**src/rtl/css_subtractor_seq.sv**
```systemverilog
// css_subtractor_seq: 32-bit subtractor computed SLICE_W bits per cycle using borrow-select.
// Define CSS_FLAGS_EN to add the registered zero/ovf flag outputs.
module css_subtractor_seq #(
  parameter int SLICE_W = 8,
  parameter int NSLICE  = 32 / SLICE_W
) (
  input  logic        clk,
  input  logic        rst,
  input  logic        in_valid,
  output logic        in_ready,
  input  logic [31:0] a,
  input  logic [31:0] b,
  input  logic        bin,
  output logic        out_valid,
  input  logic        out_ready,
  output logic [31:0] diff,
`ifdef CSS_FLAGS_EN
  output logic        bout,
  output logic        zero,
  output logic        ovf
`else
  output logic        bout
`endif
);

  localparam int K_W = (NSLICE > 1) ? $clog2(NSLICE) : 1;

  typedef enum logic [1:0] {IDLE, BUSY, DONE} state_t;

  state_t                          state_reg, state_next;
  logic [NSLICE-1:0][SLICE_W-1:0]  a_reg, b_reg, diff_reg;
  logic [K_W-1:0]                  k_reg;
  logic                            borrow_reg, bout_reg;

  logic [SLICE_W-1:0]              a_slice, b_slice, sel_diff;
  logic [SLICE_W:0]                d0, d1;
  logic                            sel_borrow, accept, last_slice;

  assign last_slice = (k_reg == K_W'(NSLICE - 1));

  always_comb begin
    state_next = state_reg;
    in_ready   = 1'b0;
    out_valid  = 1'b0;
    accept     = 1'b0;
    case (state_reg)
      IDLE: begin
        in_ready = 1'b1;
        if (in_valid) begin
          accept     = 1'b1;
          state_next = BUSY;
        end
      end
      BUSY: begin
        if (last_slice) state_next = DONE;
      end
      DONE: begin
        out_valid = 1'b1;
        if (out_ready) state_next = IDLE;
      end
      default: state_next = IDLE;
    endcase
  end

  // Both borrow-in candidates are formed every cycle; the registered borrow only picks one.
  always_comb begin
    a_slice    = a_reg[k_reg];
    b_slice    = b_reg[k_reg];
    d0         = {1'b0, a_slice} - {1'b0, b_slice};
    d1         = {1'b0, a_slice} - {1'b0, b_slice} - (SLICE_W + 1)'(1);
    sel_diff   = borrow_reg ? d1[SLICE_W-1:0] : d0[SLICE_W-1:0];
    sel_borrow = borrow_reg ? d1[SLICE_W]     : d0[SLICE_W];
  end

  always_ff @(posedge clk) begin
    if (rst) begin
      state_reg  <= IDLE;
      a_reg      <= '0;
      b_reg      <= '0;
      diff_reg   <= '0;
      k_reg      <= '0;
      borrow_reg <= 1'b0;
      bout_reg   <= 1'b0;
    end else begin
      state_reg <= state_next;
      if (accept) begin
        a_reg      <= a;
        b_reg      <= b;
        borrow_reg <= bin;
        k_reg      <= '0;
      end else if (state_reg == BUSY) begin
        diff_reg[k_reg] <= sel_diff;
        borrow_reg      <= sel_borrow;
        k_reg           <= k_reg + 1'b1;
        if (last_slice) bout_reg <= sel_borrow;
      end
    end
  end

  assign diff = diff_reg;
  assign bout = bout_reg;

`ifdef CSS_FLAGS_EN
  logic                           zero_reg, ovf_reg;
  logic [NSLICE-1:0][SLICE_W-1:0] diff_final;

  // Full result as it will look after the top slice is written this cycle.
  always_comb begin
    diff_final         = diff_reg;
    diff_final[NSLICE-1] = sel_diff;
  end

  always_ff @(posedge clk) begin
    if (rst) begin
      zero_reg <= 1'b0;
      ovf_reg  <= 1'b0;
    end else if (state_reg == BUSY && last_slice) begin
      zero_reg <= (diff_final == '0);
      ovf_reg  <= (a_reg[NSLICE-1][SLICE_W-1] != b_reg[NSLICE-1][SLICE_W-1]) &&
                  (diff_final[NSLICE-1][SLICE_W-1] != a_reg[NSLICE-1][SLICE_W-1]);
    end
  end

  assign zero = zero_reg;
  assign ovf  = ovf_reg;
`endif

endmodule

```
**config.mk**
```make
export PLATFORM = ihp-sg13g2
export DESIGN_NAME = css_subtractor_seq
export DESIGN_NICKNAME = d
export VERILOG_FILES = /design/src/rtl/css_subtractor_seq.sv
export SDC_FILE = /design/constraint.sdc
export NUM_CORES = 1
export LEC_CHECK = 0
export BUFFER_PORTS_ARGS = -buffer_cell sg13g2_buf_2
export CAP_MARGIN = 20
export CELL_PAD_IN_SITES_DETAIL_PLACEMENT = 1
export CELL_PAD_IN_SITES_GLOBAL_PLACEMENT = 1
export CORE_MARGIN = 20
export CORE_UTILIZATION = 46
export CTS_BUF_LIST = sg13g2_buf_8
export DETAILED_ROUTE_END_ITERATION = 12
export PLACE_DENSITY = 0.94
export SLEW_MARGIN = 20
export SYNTH_ARGS = -nofsm -noshare
export SYNTH_HDL_FRONTEND = slang
export SYNTH_SLANG_ARGS = --single-unit
```
**constraint.sdc**
```tcl
create_clock -name clk -period 2.6 [get_ports clk]
set_input_delay 0.26 -clock clk [delete_from_list [all_inputs] [get_ports clk]]
set_output_delay 0.26 -clock clk [all_outputs]
set_load 0.005 [all_outputs]
```
* Word level (Yosys, flattened, before mapping)
Cells that the tools add are included.
** Word-level totals
- Register bits :: 102
- Latch bits :: 0
- Bits in writable memories :: 0
- Bits in read-only memories :: 0
- Word-level logic and storage cells :: 54
- Memories :: 0
** Cells by class
- Add/sub/neg operators :: 3
- Multipliers :: 0
- Div/mod/pow operators :: 0
- Magnitude comparators :: 2
- Equality and inequality tests :: 6
- Shift operators :: 0
- Mux-type cells :: 19
- Bitwise gates (word level) :: 1
- Reduce and logical (&&, ||, !) cells :: 7
** Operators with widths (count)
- binary-select mux 8 bit (select 2 bit) :: 2
- bitwise mux 32 bit :: 1
- two-way mux 8 bit :: 4
- demux 8 bit (select 2 bit) :: 1
- subtractor 8 x 8 -> 9 bit :: 1
- subtractor 9 x 1 -> 9 bit, second input constant :: 1
- two-way mux 1 bit :: 7
- two-way mux 2 bit :: 3
- inequality test 2 bit, second input constant :: 3
- case mux 2 bit (3 select lines) :: 1
- AND reduction 3 bit :: 2
- equality test 2 bit, second input constant :: 2
- < comparator 2 x 3 -> 1 bit, second input constant :: 1
- adder 2 x 1 -> 2 bit, second input constant :: 1
- equality test 2 x 1 -> 1 bit, second input constant :: 1
- greater-or-equal comparator 2 x 1 -> 1 bit, second input constant :: 1
- zero test 2 bit :: 1
- AND reduction 2 bit :: 1
- nonzero test 2 bit :: 1
- OR reduction 2 bit :: 1
- logical AND 1 bit :: 1
- NOT 1 bit :: 1

* Depth between registers and ports, before layout
Gate-level depths: netlist of the first run.
- Depth after elaboration :: 7
- Mapped depth :: 12
- Gate-level depth less buffers :: 9

* Least setup slack after synthesis of the first run
Ideal clock, no wire load.
- Path kind :: flip-flop to flip-flop
- From :: reg k_reg[0]
- To :: reg diff_reg (netlist bit diff[31])
- Setup time :: 0.130 ns
- Data arrival time :: 1.725 ns
- Required time :: 2.470 ns
- Slack :: 0.746 ns
- Cell stages (with the launch flop) :: 13
- Cell sequence :: dfrbpq_1 buf_16 buf_16 mux4_1 inv_4 a221oi_1 nor2_2 or3_1 a221oi_1 and3_1 buf_4 nor4_1 nor3_1
** On the way
- Word-level cells in the longest chain between the ends :: 6
** Ends and longest elaborated chain
- start: declaration :: line 32 : logic [K_W-1:0] k_reg;
- start signal: assignment :: line 94 : k_reg <= k_reg + 1'b1;
- binary-select mux 8 bit (select 2 bit) (on tied branches) :: line 67, 68
- two-way mux 8 bit (on tied branches) :: line 67, 68
- subtractor 8 x 8 -> 9 bit :: line 69, 70
- subtractor 9 x 1 -> 9 bit :: line 70 : d1 = {1'b0, a_slice} - {1'b0, b_slice} - (SLICE_W + 1)'(1);
- two-way mux 8 bit :: line 71 : sel_diff = borrow_reg ? d1[SLICE_W-1:0] : d0[SLICE_W-1:0];
- bitwise mux 32 bit * :: line 92 : diff_reg[k_reg] <= sel_diff;
- end signal: indexed assignment :: line 92
- end: declaration :: line 31 : logic [NSLICE-1:0][SLICE_W-1:0] a_reg, b_reg, diff_reg;
Every way passes the cells marked *; elsewhere a longest branch is shown, timed or not. The select of a mux whose other input is x is not followed.
A chain may end at the register's enable or synchronous reset.

* Final worst setup path of the first run
- From :: reg k_reg[0]
- To :: reg diff_reg (netlist bit diff[15])
The elaborated chain is that of the path after synthesis.

==> metrics.md, run 1 <==
| Metric | Value |
|---|---|
| Number of hold buffers added after CTS | `0` |
| Slew margin rel. | `86.8%` |
| Clk sink count | `102` |
| FF-to-FF setup slack | `0.17 ns` |
| CP required | `2.70 ns` |
| Largest net degree at the start of global routing | `17` |
| Crit-path max FO | `8` |
| RSZ-0062 raised after global routing | `false` |
| Initial DRC count | `~220` |
| Finished Layout Cells | `806` |
| Max_cap viols | `0` |
| Worst hold path endpoint | `b_reg[9]` |
| Grt Metal2 use | `25.6%` |
| Fin. max-slew vios | `0` |
| Nets | `867` |
| Boundary Pins | `~100` |
| Total power | `3.58 mW` |
| DR pass1 iterations | `4` |
| FF-to-FF End | `diff[15]` |
| Initial core utilization | `47.3%` |
| Later-pin clock latency in the skew report | `0.24 ns` |
| Synthesized area per cell | `roughly 17 um2` |
| Row count | `37` |
| Post-Syn Instances | `~570` |
| Finish-stage setup viols | `0` |
| Cells on worst reg2reg path | `12` |
| Design area | `approximately 12,000 um2` |
| Cell Area, Synth | `9500 um2` |
| Synthesized flop and latch total | `between 100 and 150` |
| First-pass GRT wire length | `between 30 and 40 mm` |
| WL final | `about 23 mm` |
| IO buf count | `between 100 and 150` |
| Antenna cells | `0` |
| CTS buffer count | `17` |
| Post-synth cell types | `30` |
| Die height | `184 um` |
| GPL Wtd Cong | `0.524` |
| Startpoint Class | `register` |
| H-tree depth | `4` |
| Clk_skew | `~0.0094 ns` |
| Routed Antenna Nets | `0` |
| Leakage power | `a little under 500 nW` |
| Metal4 usage | `0.349%` |
| R2R Path Start | `k_reg[0]` |
| Via density per instance | `5.83` |
| Critical path class | `register to register` |
| Crit end category | `register` |
| Total number of vias | `4,701` |
| Tot GR Track Use | `under 10%` |
| Max-fanout violation count | `1` |
| Fin crit period | `2.43 ns` |
| PwrDens | `309 nW/um2` |
| DR WL/cell | `28.4 um` |
| Hpwl dp | `between 15 and 20 mm` |
| Failing checks | `max-fanout violations` |
| Fraction of layout instances using a drive strength above 1 | `15.8%` |
| Yosys warns | `1` |
| Status | `finished with violations` |
| Fin Setup TNS | `0 ns` |
| CTS tree | `built` |
| Die area | `33,700 um2` |
| Setup repair bufs after CTS | `0` |
| HP Class | `primary input to register` |
| GRT overflow | `0` |
| Worst hold path cell count | `3` |
| Worst-Margin Slew | `0.330 ns` |
| Cell Area, Placed | `11,100 um2` |
| Cell chosen for the clock root | `buf_8` |
| Layer with the highest usage | `Metal2` |
| Min-Delay Startpoint | `b[9]` |
| Max VDD drop | `~0.0044 V` |
| Metal3 usage | `12.5%` |
| Clk pin slew, worst setup/hold paths | `0.03 ns` |
| Residual DRC count | `0` |
| Clk buf depth | `2` |
| Area Overhead vs Synth | `21.9%` |
| Vias in the first global route | `4,948` |
| Period utilization | `93.6%` |
| Tap Count | `0` |
| Worst endpoint data arrival time | `2.53 ns` |
| Dpl cells | `779` |
| Final hold vios | `0` |
| Finished Core Util | `between 50 and 60%` |
| Die W | `184 um` |
| Antenna violations before repair | `0` |
| CORE AREA | `about 20,000 um2` |
| Highest Clock Rate | `411 MHz` |
| Seq/Total Area, Yosys | `52.6%` |
## report_power, final
group	internal, mW	switching (mW)
Sequential	2.22	0.0355
Clock	0.489	0.414
Combinational	0.164	0.258
## cells in the final DEF (no fill, tap or decap), types with 8 or more instances in the layout
| master | n |
|---|---|
| nor3_1 | 12 |
| nand2b_1 | 10 |
| xnor2_1 | 9 |
| nor2_1 | 23 |
| dfrbpq_1 | 101 |
| nand2_1 | 175 |
| mux4_1 | 16 |
| nor2b_1 | 9 |
| a221oi_1 | 8 |
| tiehi | 102 |
| o21ai_1 | 25 |
| buf_8 | 17 |
| a21oi_1 | 98 |
| inv_1 | 16 |
| buf_2 | 104 |
| buf_1 | 47 |
## how the worst max path moves through the flow
stage | slack (ns) | to | cells past startpoint | start
2_1_floorplan | 0.75 | diff[31] | 12 | k_reg[0]
3_3_place_gp | 0.30 | diff[7] | 12 | k_reg[0]
3_5_place_dp | 0.08 | diff[15] | 12 | k_reg[0]
4_1_cts | 0.06 | diff[15] | 12 | k_reg[0]
5_1_grt | 0.002 | diff[23] | 12 | k_reg[0]
6_report | 0.17 | diff[15] | 12 | k_reg[0]
## cells by family (layout without fill, tap and decap cells)
logic type / Yosys count / after routing / share of synthesized area (%)
other: 1 / 102 / 0.0764
AO/OA/AOI/OAI: 137 / 137 / 13.7
buffers and inverters: 47 / 185 / 4.64
XOR/XNOR: 10 / 10 / 1.53
AND/OR/NAND/NOR: 252 / 252 / 20.6
multiplexers: 18 / 18 / 6.80
flip-flops: 102 / 102 / 52.6
## metrics by stage
stage,worst slack [ns],hold WS [ns]
2_1_floorplan,0.746,0.277
3_3_place_gp,0.300,0.285
3_5_place_dp,0.0828,0.291
4_1_cts,0.0600,0.182
5_1_grt,0.00209,0.165
6_report,0.165,0.197
## final cells by class
| cell class | count | area (um2) |
|---|---|---|
| clock buffer | 17 | 401 |
| clock inverter | 10 | 54.4 |
| fill | 1419 | 8490 |
| inverter | 7 | 43.5 |
| multi-input combinational | 417 | 4060 |
| sequential | 102 | 5000 |
| tie | 102 | 740 |
| timing repair buffer | 151 | 1280 |
## layer usage
layer	vias up	part of all wire, %	wire length, um
Metal4	0	4.0	908
Metal3	115	39	9030
Metal1	2386	-	-
Metal2	2200	57	13000
Metal5	-	0	0
## critical path, stage by stage (launching register included)
cell and delay (ns):
dfrbpq_2 0.28, buf_2 0.20, buf_1 0.21, mux4_1 0.32
nor2b_1 0.14, nor2_1 0.14, nand2_1 0.08, or3_1 0.14
a221oi_1 0.22, and3_1 0.18, buf_1 0.16, nor4_1 0.11
nor3_1 0.11
## Yosys cell counts
library cell	number	share of area, %
nand2_1	175	13
dfrbpq_1	102	53
a21oi_1	98	9.4
buf_1	35	2.7
o21ai_1	25	2.4
nor2_1	23	1.8
mux4_1	16	6.4
nor3_1	13	1.2
nand2b_1	10	0.96
nor2b_1	9	0.86
xnor2_1	9	1.4
a221oi_1	8	1.2
inv_1	6	0.34
and2_1	5	0.48
a22oi_1	4	0.46
nor4_1	4	0.46
and3_1	3	0.40
nand3_1	3	0.29
or2_1	3	0.29
a21o_1	2	0.27
buf_16	2	0.96
buf_4	2	0.31
mux2_1	2	0.38
nand2b_2	2	0.31
buf_8	1	0.25
inv_4	1	0.11
nor2_2	1	0.11
or3_1	1	0.13
tiehi	1	0.076
xor2_1	1	0.15
## what timing repair did
| item | CTS | global route |
|---|---|---|
| gates resized for setup | 0 | 2 |
| setup endpoints to repair | 0 | 9 |
| endpoints found under the hold margin | 0 | 0 |
No activity file was read; power rests on OpenSTA's default activity.
==> run 2: changes to the inputs <==
CORE_UTILIZATION = 30   (was 46)
PLACE_DENSITY = 0.68   (was 0.94)
==> run 2 against run 1 <==
  * Via count shrank 6.0%
  * Count of clock-buffer cells in the layout unchanged
  * Total power decreased by 1.1%
  * First-iteration DRC count fell by 42%
  * Setup slack improved by 0.049 ns
  * Final cell count is 0.25% higher
  * Highest routed layer unchanged
  * Design area about the same
  * Register-to-register slack improved by 0.05 ns
  * Flip-flop and latch count is the same
  * Clock skew shrank 0.0024 ns
  * Largest cell class unchanged
  * Non-clock buffer count grew 2
  * The flow still finishes with violations (max-fanout violations)
  * Sequential share of layout area about the same
==> metrics.md, run 2 (synthesized netlist as in run 1, its figures left out) <==
| Metric | Value |
|---|---|
| GPL Wtd Cong | `0.538` |
| Slew margin rel. | `a little under nine tenths` |
| WL Metal3 | `9.97 mm` |
| Die area | `47,500 um2` |
| Crit-path max FO | `6` |
| Multi-input gate area in the final layout | `between 4000 and 5000 um2` |
| Dpl cells | `781` |
| Worst endpoint data arrival time | `roughly 2.5 ns` |
| Die W | `218 um` |
| WL final | `21.4 mm` |
| Number of hold buffers added after CTS | `0` |
| CP Buf/Inv Count | `2` |
| Finish-stage setup viols | `0` |
| Fin. max-slew vios | `0` |
| Clk_skew | `around 0.007 ns` |
| Critical path class | `register to register` |
| Register area | `5000 um2` |
| Area Overhead vs Synth | `22.0%` |
| Final hold vios | `0` |
| Nets | `869` |
| Max VDD drop | `0.00339 V` |
| Tap Count | `0` |
| Fin Setup TNS | `0 ns` |
| Resize count post-CTS | `0` |
| Most frequent cells in the layout | `175 x nand2_1, 104 x buf_2, 102 x dfrbpq_1, 102 x tiehi, 98 x a21oi_1` |
| DR WL/cell | `approximately 26 um` |
| Residual DRC count | `0` |
| CTS buffer count | `17` |
| Largest net degree at the start of global routing | `17` |
| Leakage power | `1180 nW` |
| Total number of vias | `around 4,400` |
| Crit end category | `register` |
| Vias in the first global route | `roughly 4,900` |
| Period utilization | `just over 90%` |
| Finished Layout Cells | `808` |
| Fraction of layout instances using a drive strength above 1 | `15.5%` |
| Design area | `~12,000 um2` |
| Clk pin slew, worst setup/hold paths | `0.03 ns` |
| Fin crit period | `2.39 ns` |
| Clock share of power | `~25%` |
| CP peak stage delay | `0.31 ns` |
| Failing checks | `max-fanout violations` |
| Die height | `218 um` |
| Startpoint Class | `register` |
| Antenna cells | `0` |
| First-pass GRT wire length | `32.6 mm` |
| Fin worst setup slack | `0.215 ns` |
| Pre-CTS setup slack | `0.226 ns` |
| Sw Ratio | `18.9%` |
| Cell Area, Placed | `11,100 um2` |
| Max-fanout violation count | `1` |
| Seq pwr share | `63.6%` |
| PwrDens | `306 nW/um2` |
| DR pass1 iterations | `5` |
| Antenna violations before repair | `0` |
| Clk buf depth | `2` |
| GRT overflow | `0` |
| CTS tree | `built` |
| P_sw | `0.668 mW` |
| Most common cell after layout, fill and taps aside | `nand2_1` |
| CP required | `2.71 ns` |
| Delay-heaviest family, CP | `simple AND/OR/NAND/NOR gates` |
| Slowest stage cell, crit path | `dfrbpq_1` |
| Internal power | `around 2.9 mW` |
| Combinational share of power | `approximately 11%` |
| Via density per instance | `5.47` |
| Hpwl dp | `17.6 mm` |
| Later-pin clock latency in the skew report | `0.24 ns` |
| H-tree depth | `4` |
| Initial core utilization | `30.8%` |
| Max_cap viols | `0` |
| Highest Clock Rate | `419 MHz` |
| CORE AREA | `just over 30,000 um2` |
| Initial DRC count | `125` |
| Cell chosen for the clock root | `buf_8` |
| Setup repair bufs after CTS | `0` |
| Routed Antenna Nets | `0` |
| Row count | `46` |
| Fillers | `approximately 2,200` |
| Finished Core Util | `37.5%` |
| Clk sink count | `102` |
| HP Class | `primary input to register` |
| RSZ-0062 raised after global routing | `false` |
| DRT Metal2 WL | `~11 mm` |
| Tot GR Track Use | `approximately 6.1%` |
| Boundary Pins | `104` |
| Status | `finished with violations` |
| Worst-Margin Slew | `0.347 ns` |
| CP Cell Sequence | `buf_2 -> mux4_1 -> nor2b_1 -> a221oi_1 -> nor3_1 -> o21ai_1 -> a221oi_1 -> and3_1 -> buf_1 -> nor4_1 -> nor3_1` |
| Metal4 WL | `between 90 and 100 um` |
| IO buf count | `103` |
run 2: cell count changes in the layout (fill, tap and decap cells not counted), sizes merged:
cell	change
buf	+2
run 2: final timing paths:
path,cells after the start,end,start,slack (ns)
worst min register to register,2,diff[1],diff[1],0.30
worst min-delay path,3,b_reg[3],b[3],0.19
worst max-delay path,11,diff[7],k_reg[0],0.21
worst max register to register,11,diff[7],k_reg[0],0.21
run 2: worst register-to-register path, stage by stage, from the launching register on:
cell and delay, ns:
dfrbpq_1 0.31, buf_2 0.22, mux4_1 0.29, nor2b_1 0.15, a221oi_1 0.13, nor3_1 0.27, o21ai_1 0.12, a221oi_1 0.22
and3_1 0.23, buf_1 0.15, nor4_1 0.08, nor3_1 0.10
run 2: power by group through the flow:
stage	sequential, mW	clock [mW]	combinational [mW]
finish	2.25	0.887	0.401
global route	2.26	0.973	0.451
CTS	2.25	0.914	0.405
detailed placement	2.27	0	0.403
global placement	2.28	0	0.396
floorplan	2.26	0	0.277
run 2: routing by layer:
| layer | up-vias | track usage [%] | share of wire (%) |
|---|---|---|---|
| Metal5 | - | 0 | 0 |
| Metal4 | 0 | 0 | 0.44 |
| Metal3 | 26 | 10.3 | 47 |
| Metal2 | 1992 | 14.4 | 53 |
| Metal1 | 2403 | - | - |
run 2: area by class of cell:
type,count,area share (%)
Clock buffer,17,3.46
Clock inverter,10,0.470
Inverter,7,0.376
Multi-Input combinational cell,417,35.0
Sequential cell,102,43.1
Tie cell,102,6.39
Timing Repair Buffer,153,11.2
run 2: metrics by stage:
stage / total power, mW / hold slack, ns
detailed placement: 2.68 / 0.292
floorplan: 2.53 / 0.277
finish: 3.54 / 0.188
global placement: 2.67 / 0.288
global route: 3.68 / 0.154
CTS: 3.57 / 0.175
==> run 3: changes to the inputs <==
clock period = 2.7 ns   (was 2.6 ns; I/O delays follow)
==> run 3 against run 2 <==
  * The flow still finishes with violations (max-fanout violations)
  * Fmax about the same
  * Routed wire length up 0.86%
  * First-iteration DRC count up 4.8%
  * Worst hold slack better by 0.0097 ns
  * Critical endpoint is now diff[23]
  * Largest cell class unchanged
  * Largest power group unchanged
  * Highest routed layer unchanged
==> metrics.md, run 3 (synthesized netlist as in run 1, its figures left out) <==
| Metric | Value |
|---|---|
| H-tree depth | `4` |
| Leakage power | `~1200 nW` |
| Final hold vios | `0` |
| Tot GR Track Use | `6.14%` |
| Die height | `roughly 220 um` |
| Combinational share of power | `11.3%` |
| Max_cap viols | `0` |
| Die area | `~47,000 um2` |
| Crit-path max FO | `7` |
| Later-pin clock latency in the skew report | `approximately 0.24 ns` |
| Via density per instance | `about 5.5` |
| Seq pwr share | `a little over three fifths` |
| Most frequent cells in the layout | `175 x nand2_1, 106 x buf_2, 102 x dfrbpq_1, 102 x tiehi, 98 x a21oi_1` |
| Boundary Pins | `104` |
| Startpoint Class | `register` |
| Period utilization | `88.3%` |
| DR WL/cell | `between 20 and 30 um` |
| Fillers | `2,229` |
| Clock share of power | `25.3%` |
| Die W | `218 um` |
| Largest net degree at the start of global routing | `17` |
| Finish-stage setup viols | `0` |
| Status | `finished with violations` |
| Worst endpoint data arrival time | `2.49 ns` |
| Clk pin slew, worst setup/hold paths | `0.03 ns` |
| Fin. max-slew vios | `0` |
| P_sw | `0.658 mW` |
| Clk_skew | `around 0.013 ns` |
| Area Overhead vs Synth | `21.9%` |
| Resize count post-CTS | `0` |
| Initial DRC count | `between 100 and 150` |
| Antenna cells | `0` |
| First-pass GRT wire length | `33.2 mm` |
| Sw Ratio | `19.2%` |
| Residual DRC count | `0` |
| Setup repair bufs after CTS | `0` |
| DR pass1 iterations | `4` |
| Fin crit period | `2.38 ns` |
| WL final | `about 22 mm` |
| IO buf count | `103` |
| Clk sink count | `between 100 and 150` |
| GRT overflow | `0` |
| Antenna violations before repair | `0` |
| Number of hold buffers added after CTS | `0` |
| Routed Antenna Nets | `0` |
| Critical path class | `register to register` |
| Max VDD drop | `0.00329 V` |
| Fin Setup TNS | `0 ns` |
| WHS | `approximately 0.20 ns` |
| Hpwl dp | `between 15 and 20 mm` |
| Initial core utilization | `30.8%` |
| Nets | `867` |
| Max-fanout violation count | `1` |
| CP required | `2.80 ns` |
| Tap Count | `0` |
| Worst-Margin Slew | `0.328 ns` |
| Failing checks | `max-fanout violations` |
| RSZ-0062 raised after global routing | `false` |
| Fraction of layout instances using a drive strength above 1 | `roughly 16%` |
| Total number of vias | `4,395` |
| Row count | `46` |
| Highest Clock Rate | `419 MHz` |
| PwrDens | `296 nW/um2` |
| Clk buf depth | `2` |
| Most common cell after layout, fill and taps aside | `nand2_1` |
| Internal power | `about 2.8 mW` |
| CTS buffer count | `17` |
| GPL Wtd Cong | `0.533` |
| Vias in the first global route | `4,992` |
| CORE AREA | `30,900 um2` |
| Crit end category | `register` |
| Slew margin rel. | `86.9%` |
| HP Class | `primary input to register` |
| Cell chosen for the clock root | `buf_8` |
| CTS tree | `built` |
run 3: cell count changes in the layout (fill, tap and decap cells not counted):
cell,change
buf_1,-4
buf_2,+2
run 3: metal layers:
layer	GRT usage (%)	wire (um)	vias to the layer above
Metal1	-	-	2388
Metal2	14.7	11400	1995
Metal3	10.3	10000	12
Metal4	0	119	0
Metal5	0	0	-
run 3: final cells by class:
class                   instances  area (um2)  share of cell area (%)
clock inverters                10        54.4                   0.470
clock buffers                  17         401                    3.46
repair buffers                151        1290                    11.1
multi-input cells             417        4050                    35.0
inverters                       7        43.5                   0.376
flip-flops and latches        102        5000                    43.2
tie cells                     102         740                    6.39
run 3: final timing paths:
| kind | depth (start not counted) | from | slack (ns) | to |
|---|---|---|---|---|
| worst min register to register | 2 | diff[19] | 0.30 | diff[19] |
| worst min-delay path | 3 | b[3] | 0.20 | b_reg[3] |
| worst max-delay path | 11 | k_reg[0] | 0.32 | diff[23] |
| worst max register to register | 11 | k_reg[0] | 0.32 | diff[23] |
run 3: power groups by stage:
stage	clock (mW)	combinational (mW)	sequential [mW]
finish	0.867	0.388	2.17
global route	0.942	0.436	2.17
CTS	0.889	0.392	2.17
detailed placement	0	0.391	2.19
global placement	0	0.384	2.19
floorplan	0	0.267	2.17
run 3: worst max-delay path, cell delays in order, from the launching register on:
cell and delay (ns):
dfrbpq_1 0.27, buf_2 0.22, mux4_1 0.30, nor2b_1 0.12, a221oi_1 0.31, nor2_2 0.12, or3_1 0.16, a221oi_1 0.21
and3_1 0.21, buf_1 0.15, nor4_1 0.08, nor3_1 0.10
run 3: stage by stage:
step | power, mW | utilization [%] | std cells | setup slack, ns | cell area [um2]
after floorplan | 2.44 | - | 668 | 0.846 | 10200
after global placement | 2.57 | 36.0 | 779 | 0.425 | 11100
after detailed placement | 2.58 | 36.0 | 779 | 0.333 | 11100
after CTS | 3.45 | 37.5 | 806 | 0.311 | 11600
after global routing | 3.55 | 37.5 | 806 | 0.130 | 11600
final | 3.42 | 37.5 | 806 | 0.315 | 11600
